$ cat config.mk
export PLATFORM = asap7
export DESIGN_NAME = cam_ctrl_flat
export DESIGN_NICKNAME = d
export VERILOG_FILES = /design/src/rtl/cam_ctrl_if.sv /design/src/rtl/cam_ctrl.sv /design/src/flat_wrapper.sv
export SDC_FILE = /design/constraint.sdc
export NUM_CORES = 1
export LEC_CHECK = 0
export ABC_CLOCK_PERIOD_IN_PS = 340
export BUFFER_PORTS_ARGS = -buffer_cell BUFx4_ASAP7_75t_R
export CORE_MARGIN = 3
export CORE_UTILIZATION = 40
export CORNER = TC
export DETAILED_ROUTE_END_ITERATION = 6
export PLACE_DENSITY = 0.69
export SLEW_MARGIN = 20
export SYNTH_ARGS = -nofsm -noshare
export SYNTH_HDL_FRONTEND = slang
export SYNTH_SLANG_ARGS = --single-unit
$ cat constraint.sdc
# times in ps, capacitances in fF
create_clock -name clk -period 340 [get_ports clk]
set_input_delay 34 -clock clk [delete_from_list [all_inputs] [get_ports clk]]
set_output_delay 34 -clock clk [all_outputs]
set_load 3 [all_outputs]
$ cat src/rtl/cam_ctrl_if.sv
// Request/response handshake bundle between a request source and cam_ctrl.
// The master side issues requests and consumes responses; the slave side is
// the controller.
interface cam_ctrl_if #(
  parameter int WIDTH = 32,
  parameter int IDXW  = 3
);
  logic             req_valid_i;
  logic             req_ready_o;
  logic             req_write_i;
  logic [WIDTH-1:0] req_data_i;
  logic             resp_valid_o;
  logic             resp_ready_i;
  logic             resp_write_o;
  logic             resp_hit_o;
  logic [IDXW-1:0]  resp_index_o;
  logic             resp_replaced_o;

  modport master (
    output req_valid_i, req_write_i, req_data_i, resp_ready_i,
    input  req_ready_o, resp_valid_o, resp_write_o, resp_hit_o,
           resp_index_o, resp_replaced_o
  );

  modport slave (
    input  req_valid_i, req_write_i, req_data_i, resp_ready_i,
    output req_ready_o, resp_valid_o, resp_write_o, resp_hit_o,
           resp_index_o, resp_replaced_o
  );
endinterface

$ cat src/rtl/cam_ctrl.sv
// Front-end controller for a row-organised CAM. One request is in flight at a
// time: a write lands in the lowest free row (or the round-robin victim when
// the array is full); a lookup strobes all rows and priority-encodes the
// lowest valid matching row. All outputs come straight from flops.
module cam_ctrl #(
  parameter int WIDTH     = 32,
  parameter int ROWS      = 8,
  parameter int IDXW      = $clog2(ROWS),
  parameter int MATCH_LAT = 0
) (
  input  logic             clk,
  input  logic             reset_n,
  cam_ctrl_if.slave        bus,
  output logic [ROWS-1:0]  row_write_enable_o,
  output logic [WIDTH-1:0] row_data_o,
  output logic             row_compare_enable_o,
  output logic [WIDTH-1:0] row_compare_o,
  input  logic [ROWS-1:0]  row_match_i,
  input  logic [ROWS-1:0]  row_valid_i
);

  localparam int CW = (MATCH_LAT > 0) ? $clog2(MATCH_LAT + 1) : 1;

  typedef enum logic [1:0] {
    IDLE    = 2'd0,
    WRITE   = 2'd1,
    COMPARE = 2'd2,
    RESP    = 2'd3
  } state_t;

  state_t           state_q, state_d;
  logic             ready_q, ready_d;
  logic [IDXW-1:0]  tgt_q, tgt_d;
  logic             repl_q, repl_d;
  logic [IDXW-1:0]  victim_q, victim_d;
  logic [CW-1:0]    cnt_q, cnt_d;
  logic [ROWS-1:0]  we_q, we_d;
  logic [WIDTH-1:0] row_data_q, row_data_d;
  logic             cmp_en_q, cmp_en_d;
  logic [WIDTH-1:0] cmp_key_q, cmp_key_d;
  logic             resp_valid_q, resp_valid_d;
  logic             resp_write_q, resp_write_d;
  logic             resp_hit_q, resp_hit_d;
  logic [IDXW-1:0]  resp_index_q, resp_index_d;
  logic             resp_replaced_q, resp_replaced_d;

  logic [IDXW:0]    free_s;
  logic [IDXW:0]    hit_s;

  // Lowest set bit of vec: {found, index}; index is 0 when nothing is set.
  function automatic logic [IDXW:0] find_first(input logic [ROWS-1:0] vec);
    logic [IDXW:0] res;
    res = '0;
    for (int i = ROWS - 1; i >= 0; i--) begin
      if (vec[i]) begin
        res = {1'b1, IDXW'(i)};
      end
    end
    return res;
  endfunction

  // Free-row and hit priority encoders over the live row status.
  always_comb begin
    free_s = find_first(~row_valid_i);
    hit_s  = find_first(row_match_i & row_valid_i);
  end

  // Next-state and next-output computation for the request/response FSM.
  always_comb begin
    state_d         = state_q;
    ready_d         = 1'b0;
    tgt_d           = tgt_q;
    repl_d          = repl_q;
    victim_d        = victim_q;
    cnt_d           = cnt_q;
    we_d            = '0;
    row_data_d      = row_data_q;
    cmp_en_d        = 1'b0;
    cmp_key_d       = cmp_key_q;
    resp_valid_d    = resp_valid_q;
    resp_write_d    = resp_write_q;
    resp_hit_d      = resp_hit_q;
    resp_index_d    = resp_index_q;
    resp_replaced_d = resp_replaced_q;

    case (state_q)
      IDLE: begin
        if (bus.req_valid_i && ready_q) begin
          if (bus.req_write_i) begin
            // Row status cannot change before the write cycle, so the target
            // is chosen here and the enable leaves a flop in WRITE.
            state_d    = WRITE;
            row_data_d = bus.req_data_i;
            if (free_s[IDXW]) begin
              tgt_d  = free_s[IDXW-1:0];
              repl_d = 1'b0;
            end else begin
              tgt_d  = victim_q;
              repl_d = 1'b1;
            end
            we_d = {{(ROWS-1){1'b0}}, 1'b1} << tgt_d;
          end else begin
            state_d   = COMPARE;
            cmp_key_d = bus.req_data_i;
            cmp_en_d  = 1'b1;
            cnt_d     = '0;
          end
        end else begin
          ready_d = 1'b1;
        end
      end
      WRITE: begin
        if (repl_q) begin
          victim_d = (victim_q == IDXW'(ROWS - 1)) ? '0 : victim_q + IDXW'(1);
        end else begin
          victim_d = victim_q;
        end
        state_d         = RESP;
        resp_valid_d    = 1'b1;
        resp_write_d    = 1'b1;
        resp_hit_d      = 1'b0;
        resp_index_d    = tgt_q;
        resp_replaced_d = repl_q;
      end
      COMPARE: begin
        if (cnt_q == CW'(MATCH_LAT)) begin
          state_d         = RESP;
          resp_valid_d    = 1'b1;
          resp_write_d    = 1'b0;
          resp_hit_d      = hit_s[IDXW];
          resp_index_d    = hit_s[IDXW-1:0];
          resp_replaced_d = 1'b0;
        end else begin
          cnt_d    = cnt_q + CW'(1);
          cmp_en_d = 1'b1;
        end
      end
      RESP: begin
        if (resp_valid_q && bus.resp_ready_i) begin
          state_d      = IDLE;
          resp_valid_d = 1'b0;
          ready_d      = 1'b1;
        end else begin
          state_d = RESP;
        end
      end
      default: begin
        state_d      = IDLE;
        resp_valid_d = 1'b0;
      end
    endcase
  end

  // State and output registers; reset drops any in-flight work at once.
  always_ff @(posedge clk or negedge reset_n) begin
    if (!reset_n) begin
      state_q         <= IDLE;
      ready_q         <= 1'b0;
      tgt_q           <= '0;
      repl_q          <= 1'b0;
      victim_q        <= '0;
      cnt_q           <= '0;
      we_q            <= '0;
      row_data_q      <= '0;
      cmp_en_q        <= 1'b0;
      cmp_key_q       <= '0;
      resp_valid_q    <= 1'b0;
      resp_write_q    <= 1'b0;
      resp_hit_q      <= 1'b0;
      resp_index_q    <= '0;
      resp_replaced_q <= 1'b0;
    end else begin
      state_q         <= state_d;
      ready_q         <= ready_d;
      tgt_q           <= tgt_d;
      repl_q          <= repl_d;
      victim_q        <= victim_d;
      cnt_q           <= cnt_d;
      we_q            <= we_d;
      row_data_q      <= row_data_d;
      cmp_en_q        <= cmp_en_d;
      cmp_key_q       <= cmp_key_d;
      resp_valid_q    <= resp_valid_d;
      resp_write_q    <= resp_write_d;
      resp_hit_q      <= resp_hit_d;
      resp_index_q    <= resp_index_d;
      resp_replaced_q <= resp_replaced_d;
    end
  end

  assign bus.req_ready_o     = ready_q;
  assign bus.resp_valid_o    = resp_valid_q;
  assign bus.resp_write_o    = resp_write_q;
  assign bus.resp_hit_o      = resp_hit_q;
  assign bus.resp_index_o    = resp_index_q;
  assign bus.resp_replaced_o = resp_replaced_q;
  assign row_write_enable_o  = we_q;
  assign row_data_o          = row_data_q;
  assign row_compare_enable_o = cmp_en_q;
  assign row_compare_o       = cmp_key_q;

endmodule

$ cat src/flat_wrapper.sv
// flat-port wrapper written by rule: the top's interface ports become plain ports
module cam_ctrl_flat 
#(
  parameter int WIDTH     = 32,
  parameter int ROWS      = 8,
  parameter int IDXW      = $clog2(ROWS),
  parameter int MATCH_LAT = 0
)
  (clk, reset_n, row_write_enable_o, row_data_o, row_compare_enable_o, row_compare_o, row_match_i, row_valid_i, bus_req_valid_i, bus_req_write_i, bus_req_data_i, bus_resp_ready_i, bus_req_ready_o, bus_resp_valid_o, bus_resp_write_o, bus_resp_hit_o, bus_resp_index_o, bus_resp_replaced_o);
  cam_ctrl_if #(.WIDTH(WIDTH), .IDXW(IDXW)) bus_i ();
  input  logic clk;
  input  logic reset_n;
  output logic [ROWS-1:0] row_write_enable_o;
  output logic [WIDTH-1:0] row_data_o;
  output logic row_compare_enable_o;
  output logic [WIDTH-1:0] row_compare_o;
  input  logic [ROWS-1:0] row_match_i;
  input  logic [ROWS-1:0] row_valid_i;
  input wire logic [$bits(bus_i.req_valid_i)-1:0] bus_req_valid_i;
  input wire logic [$bits(bus_i.req_write_i)-1:0] bus_req_write_i;
  input wire logic [$bits(bus_i.req_data_i)-1:0] bus_req_data_i;
  input wire logic [$bits(bus_i.resp_ready_i)-1:0] bus_resp_ready_i;
  output wire logic [$bits(bus_i.req_ready_o)-1:0] bus_req_ready_o;
  output wire logic [$bits(bus_i.resp_valid_o)-1:0] bus_resp_valid_o;
  output wire logic [$bits(bus_i.resp_write_o)-1:0] bus_resp_write_o;
  output wire logic [$bits(bus_i.resp_hit_o)-1:0] bus_resp_hit_o;
  output wire logic [$bits(bus_i.resp_index_o)-1:0] bus_resp_index_o;
  output wire logic [$bits(bus_i.resp_replaced_o)-1:0] bus_resp_replaced_o;
  assign bus_i.req_valid_i = bus_req_valid_i;
  assign bus_i.req_write_i = bus_req_write_i;
  assign bus_i.req_data_i = bus_req_data_i;
  assign bus_i.resp_ready_i = bus_resp_ready_i;
  assign bus_req_ready_o = bus_i.req_ready_o;
  assign bus_resp_valid_o = bus_i.resp_valid_o;
  assign bus_resp_write_o = bus_i.resp_write_o;
  assign bus_resp_hit_o = bus_i.resp_hit_o;
  assign bus_resp_index_o = bus_i.resp_index_o;
  assign bus_resp_replaced_o = bus_i.resp_replaced_o;
  cam_ctrl #(.WIDTH(WIDTH), .ROWS(ROWS), .IDXW(IDXW), .MATCH_LAT(MATCH_LAT)) u_core (.clk(clk), .reset_n(reset_n), .bus(bus_i), .row_write_enable_o(row_write_enable_o), .row_data_o(row_data_o), .row_compare_enable_o(row_compare_enable_o), .row_compare_o(row_compare_o), .row_match_i(row_match_i), .row_valid_i(row_valid_i));
endmodule
; ---- After elaboration in Yosys (flattened, before gate mapping)
; Cells that the tools add are included.
[word_totals]
regBits = 91
in_bits = 53
output_inout_bits = 81
wordCells = 93
[classes]
addsub = 2
n_eq_ne = 8
shifts = 1
mux = 51
bitwise = 3
reduce_logical = 13
[ops]
columns = op, count
row1 = 4-bit two-way mux, 16
row2 = 8-bit two-way mux, 3
row3 = 3-bit two-way mux, 6
row4 = 1-bit two-way mux, 13
row5 = 1-bit case mux with 2 select lines, 6
row6 = 3-bit AND reduction, 4
row7 = 8-bit bitwise AND, 1
row8 = 2-bit two-way mux, 4
row9 = 8-bit inverter, 1
row10 = 2-bit case mux with 4 select lines, 1
row11 = "1-bit by 3-bit << shifter with 8-bit output, first input constant", 1
row12 = 3-bit case mux with 2 select lines, 1
row13 = 2-bit AND reduction, 3
row14 = "2-bit == test, second input constant", 2
row15 = "2-bit by 1-bit != test with 1-bit output, second input constant", 2
row16 = "2-bit != test, second input constant", 2
row17 = 2-bit nonzero test, 2
row18 = "3-bit by 1-bit adder with 3-bit output, second input constant", 1
row19 = "3-bit == test, second input constant", 1
row20 = 1-bit case mux with 3 select lines, 1
row21 = 3-bit nonzero test, 1
row22 = "2-bit by 1-bit == test with 1-bit output, second input constant", 1
row23 = 1-bit logical AND, 2
row24 = 2-bit logical NOT, 1
row25 = other kinds (2), 2

; ---- Depth between registers and ports, before layout
; Gate-level depths: netlist of run 1.
[depth]
depth_word = 17
depth_mapped = 7
ltp_nobuf = 4

; ---- Least setup slack after synthesis of run 1
; Ideal clock, no wire load.
[synth_timing]
path_type = register to register
from = register u_core.state_q[1]
to = register u_core.victim_q[2]
setup_time_ps = 18.9
arrival_time_ps = 226.3
required_time_ps = 321.1
slack_ps = 94.8
path_stages_with_launch = 6
path_buffers = 1
synth_period_minus_slack_ps = 245.2
cell_sequence = DFFASRHQNx1 -> BUFx3 -> INVx1 -> OR4x1 -> OR2x2 -> XOR2x2
[synth_between]
elab_chain_cells = 2
[synth_lines]
columns = item, line
row1 = start: declaration, cam_ctrl.sv:31  ; state_t state_q, state_d;
row2 = start signal: assignment, cam_ctrl.sv:173  ; state_q <= state_d;
row3 = 2-bit by 1-bit == test with 1-bit output, cam_ctrl.sv:86  ; case (state_q)
row4 = 2-bit AND reduction (no line), --
row5 = end signal: assignment, cam_ctrl.sv:177  ; victim_q <= victim_d;
row6 = end: declaration, cam_ctrl.sv:35  ; logic [IDXW-1:0] victim_q, victim_d;
; Every way passes these cells.
; A chain may end at the register's enable or synchronous reset.

; ---- Worst setup path in the final report of run 1
[layout_timing]
from = register u_core.state_q[0]
to = register u_core.we_q[2], in the netlist u_core.row_write_enable_o[2]
[layout_between]
elab_chain_cells = 2
[layout_lines]
columns = item, line
row1 = 2-bit logical NOT, cam_ctrl.sv:86
row2 = 8-bit two-way mux, cam_ctrl.sv:86
row3 = named net u_core.we_d[2], cam_ctrl.sv:37  ; logic [ROWS-1:0] we_q, we_d;
row4 = end signal: assignment, cam_ctrl.sv:179  ; we_q <= we_d;
row5 = end: declaration, cam_ctrl.sv:37
; The timed path passes the listed nets, and every way through them passes these cells.

==> results of run 1 <==
==> metrics by stage <==
| stage | hold WS [ps] | cell area, µm² |
|---|---|---|
| 2_1_floorplan | 12.84 | 65.46 |
| 3_3_place_gp | 57.11 | 80.20 |
| 3_5_place_dp | 57.14 | 80.20 |
| 4_1_cts | 3.224 | 84.36 |
| 5_1_grt | 0.3598 | 84.36 |
| 6_report | -6.759 | 84.36 |
==> sequential cells by signal, summed over array words and instances (netlist names) <==
signal                       cells
u_core.bus.req_ready_o           1
u_core.bus.resp_hit_o            1
u_core.bus.resp_index_o          3
u_core.bus.resp_replaced_o       1
u_core.bus.resp_valid_o          1
u_core.bus.resp_write_o          1
u_core.repl_q                    1
u_core.row_compare_enable_o      1
u_core.row_compare_o            32
u_core.row_data_o               32
u_core.row_write_enable_o        8
u_core.state_q                   2
u_core.tgt_q                     3
u_core.victim_q                  3
==> layout make-up <==
| class | instances | area, µm² | area share [%] |
|---|---|---|---|
| clock buffers | 13 | 1.677 | 1.988 |
| repair buffers | 172 | 16.53 | 19.60 |
| tie cells | 90 | 3.937 | 4.666 |
| clock inverters | 3 | 0.2187 | 0.2592 |
| flip-flops and latches | 90 | 34.12 | 40.44 |
| inverters | 92 | 4.053 | 4.805 |
| multi-input cells | 216 | 21.20 | 25.13 |
| well taps | 90 | 2.624 | 3.111 |
==> final timing paths <==
kind / from / end / slack [ps] / cells after the start
hold reg to reg: u_core.tgt_q[2]$_DFFE_PN0P_ / u_core.tgt_q[2]$_DFFE_PN0P_ / 65 / 1
min in group clk: bus_req_valid_i / u_core.bus.req_ready_o$_DFF_PN0_ / 5 / 3
max in group asynchronous: reset_n / u_core.row_compare_o[29]$_DFFE_PN0P_ / 279 / 1
hold / removal: reset_n / u_core.row_data_o[10]$_DFFE_PN0P_ / -7 / 1
setup / recovery: u_core.state_q[0]$_DFFE_PN0P_ / u_core.row_write_enable_o[2]$_DFF_PN0_ / 63 / 5
setup reg to reg: u_core.state_q[0]$_DFFE_PN0P_ / u_core.row_write_enable_o[2]$_DFF_PN0_ / 63 / 5
==> power by group through the flow <==
stage / clock network [W] / logic [W] / registers [W]
4_1_cts: 0.000204 / 0.0000753 / 0.000190
5_1_grt: 0.000213 / 0.0000793 / 0.000190
3_3_place_gp: 0 / 0.0000684 / 0.000196
3_5_place_dp: 0 / 0.0000688 / 0.000196
2_1_floorplan: 0 / 0.0000323 / 0.000196
6_report: 0.000201 / 0.0000749 / 0.000190
==> cells in the mapped netlist (3+ instances only) <==
library cell / count
AND2x2: 64
OA21x2: 8
DFFASRHQNx1: 90
BUFx2: 8
AO22x1: 3
AO21x2: 37
OR2x2: 6
BUFx3: 5
BUFx6f: 7
AOI21x1: 5
AND4x1: 5
OA211x2: 3
INVx1: 91
AND5x1: 3
OAI21x1: 3
AO21x1: 30
NOR2x1: 4
OR3x1: 4
AO221x1: 5
NAND2x1: 11
AND3x1: 11
==> routing by layer <==
metal | wire, µm | GRT usage (%) | share of wire [%]
M2 | 590 | 12.03 | 37
M3 | 662 | 9.820 | 41
M4 | 247 | 3.909 | 15
M5 | 104 | 2.669 | 6.5
M6 | 0 | 0 | 0
M7 | 0 | 0 | 0
==> timing repair <==
action                                 CTS  global route
setup buffers                            0             0
endpoints found under the hold margin   31             0
hold buffers                            31             0
==> cell usage in the layout (no fill, tap or decap), drive strengths merged <==
cell type  netlist  layout
DFFASRHQN       90      90
AND2            65      65
OR3              4       4
XOR2             2       2
AOI22            1       1
OR2              6       6
OA211            3       3
AO221            5       5
TIEHI            1      90
MAJ              1       1
AND4             5       5
OAI21            3       3
AO22             3       3
OA21             8       8
NOR2             4       4
AND5             3       3
NOR3             1       1
AO32             2       2
AOI221           1       1
NAND2           12      12
INV             92      95
AOI21            5       5
BUF             21     185
XNOR2            1       1
AO21            67      67
OR4              3       3
AND3            11      11
==> kinds of logic after synthesis <==
| group | synth area share (%) |
|---|---|
| fa+ha+maj | 0.2131 |
| compound gates | 16.58 |
| simple gates | 16.86 |
| buf+inv | 10.09 |
| flops | 55.41 |
| other cells | 0.07104 |
| xor+xnor | 0.7814 |
==> reports/results.ini, run 1 <==
[yosys]
postSynthCellCount = 420
yosysTopAreaCellShare_pct = 55.41
syn_area_per_cell_um2 = 0.1466
syn_area_um2 = 61.57
async_flop_share_pct = 100.0
yosysWarnings = 1
synth_cell_types = 35
ys_ff_latch = 90
synth_seq_area_share_pct = 55.41
ys.flop_type = DFFASRHQNx1
synth_top_cell_by_area = DFFASRHQNx1
yosys-top-cells-area = DFFASRHQNx1 (55%), AND2x2 (9.1%), INVx1 (6.5%), AO21x2 (6.1%), AO21x1 (4.3%)

[setup_path]
crit_buf_inv = 1
path_delay_family = simple AND/OR/NAND/NOR gates
cp_data_arrival_time_ps = 325
crit_required_ps = 387
cp-end-kind = flip-flop
crit_chain = AND2x4, AND4x1, BUFx3, AND2x2, AND3x1
crit_type = reg -> reg
slowest_delay_ps = 77
cp_max_fo = 9
startpoint_type = flip-flop
slowest_stage = DFFASRHQNx1

[power_and_ir_drop]
p_sw_share_pct = 31.08
powerDensity_nw_per_um2 = 5513
p_leak_nw = 74.70
p_int_w = 0.0003205
p_clk_share_pct = 43.1
power_switching_w = 0.0001446
p_comb_share_pct = 16.1
seqPwrFrac_pct = 40.8
p_total_w = 0.0004651
ir_drop_mv = 1.717

[detailed_routing]
viasPerCell = 5.941
finalWirelength_mm = 1.604
firstDrtPassIters = 4
route.detailed.drc = 0
antenna_left = 0
routedWlPerCell_um = 2.094
drt_iter0_drc = 100
num_vias = 4551

[finish]
area_delta_synth_final_pct = 37.01
final_util_pct = 56.15
n_antenna_cell = 0
drive_gt1_share_pct = 46.45
final_nets = 724
final_cells = 766
n_fill_cell = 767

[clocking]
cts_resized = 0
cts_buffer_depth = 2
clkTransAtPathRegs_ps = 28
htree_levels = 3
clkLatencyLatePin_ps = 66
root_buffer = BUFx4
cts_buffers = 9
clock-sinks = 90
cts_tree = done

[timing]
setup_ws_ps = 62.67
finalCritPeriodShare_pct = 81.57
skew_ps = 5.273
fmax_mhz = 3606
setup_viol = 0
hold-worst-slack_ps = -6.759
rsz0062_at_grt = no
min_period_ps = 277.3
slew_viol_final = 0
fin_tns_setup_ps = 0
max-slew-margin-rel_pct = 24.19
hold_viol_final = 4
max_slew.worst_pin.slew_ps = 242.6

[global_routing]
grt_max_degree = 91
grt.overflow.total = 0
grt_usage_pct = 5.723
grt_pass1_vias = 4401
grt_pass1_wl_mm = 2.447

[place]
dp.cells = 719
gp_congestion = 0.5486
pre_cts_slack_ps = 68.05
dp_hpwl_mm = 1.259
port-buffer-count = 133

[min_path]
hold_path_class = in -> async

[die]
dieWidth_um = 18.41
die-area_um2 = 338.8
rows = 45
start_util_pct = 40.98
fp.coreArea_um2 = 150.2
ios = 134
die-height_um = 18.41

[flow_run]
drv_cap = 0

[outcome]
status = complete, but fails checks
violations = hold timing

Note: power is estimated with default switching activity, not from simulation.
==> run 2, diff against run 1 <==
--- a/config.mk
+++ b/config.mk
@@ -5,7 +5,7 @@
 export SDC_FILE = /design/constraint.sdc
 export NUM_CORES = 1
 export LEC_CHECK = 0
-export ABC_CLOCK_PERIOD_IN_PS = 340
+export ABC_CLOCK_PERIOD_IN_PS = 290
 export BUFFER_PORTS_ARGS = -buffer_cell BUFx4_ASAP7_75t_R
 export CORE_MARGIN = 3
 export CORE_UTILIZATION = 40
==> constraint.sdc (replaced) <==
# times in ps, capacitances in fF
create_clock -name clk -period 290 [get_ports clk]
set_input_delay 29 -clock clk [delete_from_list [all_inputs] [get_ports clk]]
set_output_delay 29 -clock clk [all_outputs]
set_load 3 [all_outputs]
==> run 2 against run 1 <==
Against the previous run:
- the run now ends clean
- die area stayed put
- worst hold slack improved by 13 ps
- clock skew shrank 0.59 ps
- first-iteration DRC count is 27% higher
- cell count is 0.13% higher
==> reports/results.ini, run 2 (synthesis results as in run 1) <==
[timing]
setup_viol = 0
finalCritPeriodShare_pct = 93.08
min_period_ps = 269.9
hold_viol_final = 0
skew_ps = 4.680
max_slew.worst_pin.slew_ps = 235.2
slew_viol_final = 0
max-slew-margin-rel_pct = 26.50
fin_tns_setup_ps = 0
fmax_mhz = 3705
setup_ws_ps = 20.06
rsz0062_at_grt = no

[clocking]
clock-sinks = 90
clkLatencyLatePin_ps = 66
cts_buffer_depth = 2
root_buffer = BUFx4
cts_resized = 0
cts_tree = done
htree_levels = 3
clkTransAtPathRegs_ps = 27
cts_buffers = 9

[die]
die-area_um2 = 338.8
start_util_pct = 40.98
rows = 45
dieWidth_um = 18.41
ios = 134
die-height_um = 18.41
fp.coreArea_um2 = 150.2

[setup_path]
cp_max_fo = 33
critPathLaunch = u_core.state_q[1]$_DFFE_PN0P_
startpoint_type = flip-flop
regToRegSetupSlack_ps = 20
endpoint = u_core.row_compare_o[5]$_DFFE_PN0P_
timing.rr.start = u_core.state_q[1]$_DFFE_PN0P_
reg2reg_depth = 4
crit_type = reg -> reg
crit_required_ps = 338
r2r-end = u_core.row_compare_o[5]$_DFFE_PN0P_
cp-end-kind = flip-flop
cp_data_arrival_time_ps = 318

[detailed_routing]
firstDrtPassIters = 4
routedWlPerCell_um = 2.102
viasPerCell = 5.995
num_vias = 4598
finalWirelength_mm = 1.612
drt_iter0_drc = 127
antenna_left = 0
route.detailed.drc = 0

[min_path]
hold_path_class = in -> reg
hp-start = bus_req_data_i[4]

[flow_run]
drv_cap = 0

[place]
dp_hpwl_mm = 1.271
port-buffer-count = 133
pre_cts_slack_ps = 27.99
gp_congestion = 0.5399
dp.cells = 718

[finish]
final_common_cell = BUFx4
n_antenna_cell = 0
final_cells = 767
drive_gt1_share_pct = 46.53
area_delta_synth_final_pct = 37.53
final_nets = 725
layout_common_cells = BUFx4 (142), INVx1 (91), DFFASRHQNx1 (90), TIEHIx1 (90), AND2x2 (64)

[power_and_ir_drop]
ir_drop_mv = 2.536
powerDensity_nw_per_um2 = 6598
p_leak_nw = 75.30
p_total_w = 0.0005588

[global_routing]
grt_pass1_vias = 4400
grt_usage_pct = 5.689
grt_pass1_wl_mm = 2.436
grt_max_degree = 91
grt.overflow.total = 0

[outcome]
status = complete, no violations

[run 2: critical path, cell delays in order (launching register included)]
cell,delay [ps]
DFFASRHQNx1,78
NAND2x2,15
OR4x2,64
INVx3,45
AO21x2,37
[run 2: worst min-delay path by stage]
| stage | cells after the start | end | slack (ps) |
|---|---|---|---|
| after CTS | 3 | u_core.row_data_o[11]$_DFFE_PN0P_ | 4 |
| after detailed placement | 2 | u_core.state_q[1]$_DFFE_PN0P_ | 52 |
| after global routing | 3 | u_core.row_data_o[11]$_DFFE_PN0P_ | 1 |
| after floorplan | 0 | u_core.bus.req_ready_o$_DFF_PN0_ | 8 |
| final | 3 | u_core.row_data_o[4]$_DFFE_PN0P_ | 6 |
| after global placement | 2 | u_core.state_q[1]$_DFFE_PN0P_ | 52 |
[run 2: through the flow]
stage          utilization (%)  instance area [µm²]  hold slack, ps
5_1_grt                  56.36                84.68           1.448
6_report                 56.36                84.68           5.980
2_1_floorplan                -                65.46           7.837
3_3_place_gp             53.40                80.23           51.96
3_5_place_dp             53.40                80.23           52.09
4_1_cts                  56.31                84.61           3.935
[run 2: what timing repair did]
action	in CTS	in global routing
hold buffers	32	1
endpoints found under the setup margin	0	0
endpoints found under the hold margin	32	1
setup buffers	0	0
[run 2: power by group]
part	internal (W)	switching, W	total, W
sequential	0.000221	0.00000169	0.000222
combinational	0.0000436	0.0000449	0.0000885
clock	0.000125	0.000123	0.000248
[run 2: per-layer routing]
metal	track usage (%)	routed length, µm
M3	9.924	680
M2	12.07	599
M5	2.493	97
M4	3.703	235
M6	0	0
M7	0	0
[run 2: final cells by class]
cell class	count	area, µm²
Inverter	92	4.053
Tap cell	90	2.624
Multi-Input combinational cell	216	21.20
Clock inverter	2	0.1604
Fill cell	792	65.57
Sequential cell	90	34.12
Tie cell	90	3.937
Timing Repair Buffer	173	16.71
Clock buffer	14	1.881
==> run 3, diff against run 2 <==
--- a/config.mk
+++ b/config.mk
@@ -7,6 +7,7 @@
 export LEC_CHECK = 0
 export ABC_CLOCK_PERIOD_IN_PS = 290
 export BUFFER_PORTS_ARGS = -buffer_cell BUFx4_ASAP7_75t_R
+export CORE_ASPECT_RATIO = 0.75
 export CORE_MARGIN = 3
 export CORE_UTILIZATION = 40
 export CORNER = TC
==> run 3 against run 2 <==
Against the previous run:
- cell count shrank 2.1%
- sequential power is essentially flat
- first-iteration DRC count grew 1.6%
- largest power group is now registers
- global-route usage grew 0.13 points
- clock power shrank 18%
- clock skew shrank 1.7 ps
- total power shrank 8.2%
- worst setup slack gained 11 ps
==> reports/results.ini, run 3 (synthesis results as in run 1) <==
[clocking]
cts_buffer_depth = 2
clkLatencyLatePin_ps = 63
htree_levels = 3
cts_tree = done
clkTransAtPathRegs_ps = 25
root_buffer = BUFx4
clock-sinks = 90
cts_buffers = 9
cts_setup_buffers = 0
cts_resized = 0

[timing]
max-slew-margin-rel_pct = 34.18
skew_ps = 2.999
finalCritPeriodShare_pct = 89.24
min_period_ps = 258.8
hold_viol_final = 0
fmax_mhz = 3864
slew_viol_final = 0
setup_viol = 0
rsz0062_at_grt = no
max_slew.worst_pin.slew_ps = 210.6
fin_tns_setup_ps = 0

[finish]
layout_common_cells = BUFx4 (142), INVx1 (91), DFFASRHQNx1 (90), TIEHIx1 (90), AND2x2 (64)
drive_gt1_share_pct = 46.37
final_util_pct = 57.22
final_nets = 725
area_delta_synth_final_pct = 35.92
n_antenna_cell = 0
final_common_cell = BUFx4

[power_and_ir_drop]
power_switching_w = 0.0001635
p_int_w = 0.0003496
p_comb_share_pct = 17.2
seqPwrFrac_pct = 43.4
p_sw_share_pct = 31.87
p_total_w = 0.0005132
p_clk_share_pct = 39.5
powerDensity_nw_per_um2 = 6132
p_leak_nw = 74.39
ir_drop_mv = 2.644

[detailed_routing]
wl_m3_um = 715
routedWlPerCell_um = 2.189
firstDrtPassIters = 4
m4WireLength_um = 241
wl_m2_um = 562
route.detailed.drc = 0
antenna_left = 0
drt_iter0_drc = 129
viasPerCell = 6.063
finalWirelength_mm = 1.644
num_vias = 4553

[outcome]
status = complete, no violations

[setup_path]
crit_type = reg -> reg
cp_data_arrival_time_ps = 318
crit_required_ps = 349
reg2reg_depth = 5
cp-end-kind = flip-flop
startpoint_type = flip-flop
cp_max_fo = 32

[global_routing]
grt_pass1_vias = 4362
grt_usage_pct = 5.816
grt_pass1_wl_mm = 2.485
grt.overflow.total = 0
grt_max_degree = 91

[die]
start_util_pct = 42.09
rows = 38
ios = 134
die-height_um = 16.75
dieWidth_um = 20.33
die-area_um2 = 340.4
fp.coreArea_um2 = 146.3

[place]
gp_congestion = 0.5589
dp_hpwl_mm = 1.263
port-buffer-count = 133

[min_path]
hold_path_class = in -> async

[flow_run]
drv_cap = 0

run 3: layer usage:
| metal | global-route usage, % | part of all wire (%) | vias up |
|---|---|---|---|
| M1 | - | - | 1724 |
| M2 | 11.45 | 34 | 2453 |
| M3 | 10.29 | 43 | 280 |
| M4 | 4.284 | 15 | 92 |
| M5 | 2.870 | 7.6 | 2 |
| M6 | 0 | 0 | 2 |
| M7 | 0 | 0 | - |
run 3: area by class of cell:
cell class	instances	area [µm²]
Clock buffer	12	1.341
Clock inverter	2	0.1604
Fill cell	769	62.58
Inverter	92	4.053
Multi-Input combinational cell	216	21.20
Sequential cell	90	34.12
Tap cell	76	2.216
Tie cell	90	3.937
Timing Repair Buffer	173	16.66
run 3: power groups by stage:
stage / clock network [W] / logic (W) / registers, W
4_1_cts: 0.000206 / 0.0000883 / 0.000223
5_1_grt: 0.000218 / 0.0000935 / 0.000223
2_1_floorplan: 0 / 0.0000379 / 0.000229
3_5_place_dp: 0 / 0.0000808 / 0.000230
3_3_place_gp: 0 / 0.0000800 / 0.000230
6_report: 0.000203 / 0.0000881 / 0.000223
run 3: through the flow:
| stage | area, µm² | std cells | hold WS [ps] | worst slack [ps] |
|---|---|---|---|---|
| global placement | 79.85 | 705 | 52.41 | 44.10 |
| global route | 83.69 | 751 | 1.159 | 27.68 |
| floorplan | 65.46 | 509 | 7.837 | 44.82 |
| detailed placement | 79.85 | 705 | 53.73 | 40.55 |
| finish | 83.69 | 751 | 0.5140 | 31.20 |
| CTS | 83.62 | 750 | 1.986 | 38.83 |
run 3: worst paths after layout:
check / start / slack, ps / to
hold reg to reg: u_core.tgt_q[2]$_DFFE_PN0P_ / 63 / u_core.tgt_q[2]$_DFFE_PN0P_
hold / removal: reset_n / 0.5 / u_core.row_compare_o[9]$_DFFE_PN0P_
setup reg to reg: u_core.state_q[1]$_DFFE_PN0P_ / 31 / u_core.row_compare_o[8]$_DFFE_PN0P_
setup / recovery: u_core.state_q[1]$_DFFE_PN0P_ / 31 / u_core.row_compare_o[8]$_DFFE_PN0P_
min in group clk: bus_req_data_i[6] / 7 / u_core.row_data_o[6]$_DFFE_PN0P_
max in group asynchronous: reset_n / 239 / u_core.bus.resp_valid_o$_DFFE_PN0P_
run 3: worst max-delay path, cell delays in order, from the launching register on:
cell	delay, ps
DFFASRHQNx1	78
NAND2x2	15
OR4x2	53
BUFx6f	27
AND2x2	35
AO21x2	25
run 3: timing repair:
action,in CTS,in global routing
hold buffers,31,1
setup endpoints to repair,0,0
hold endpoints to repair,31,1
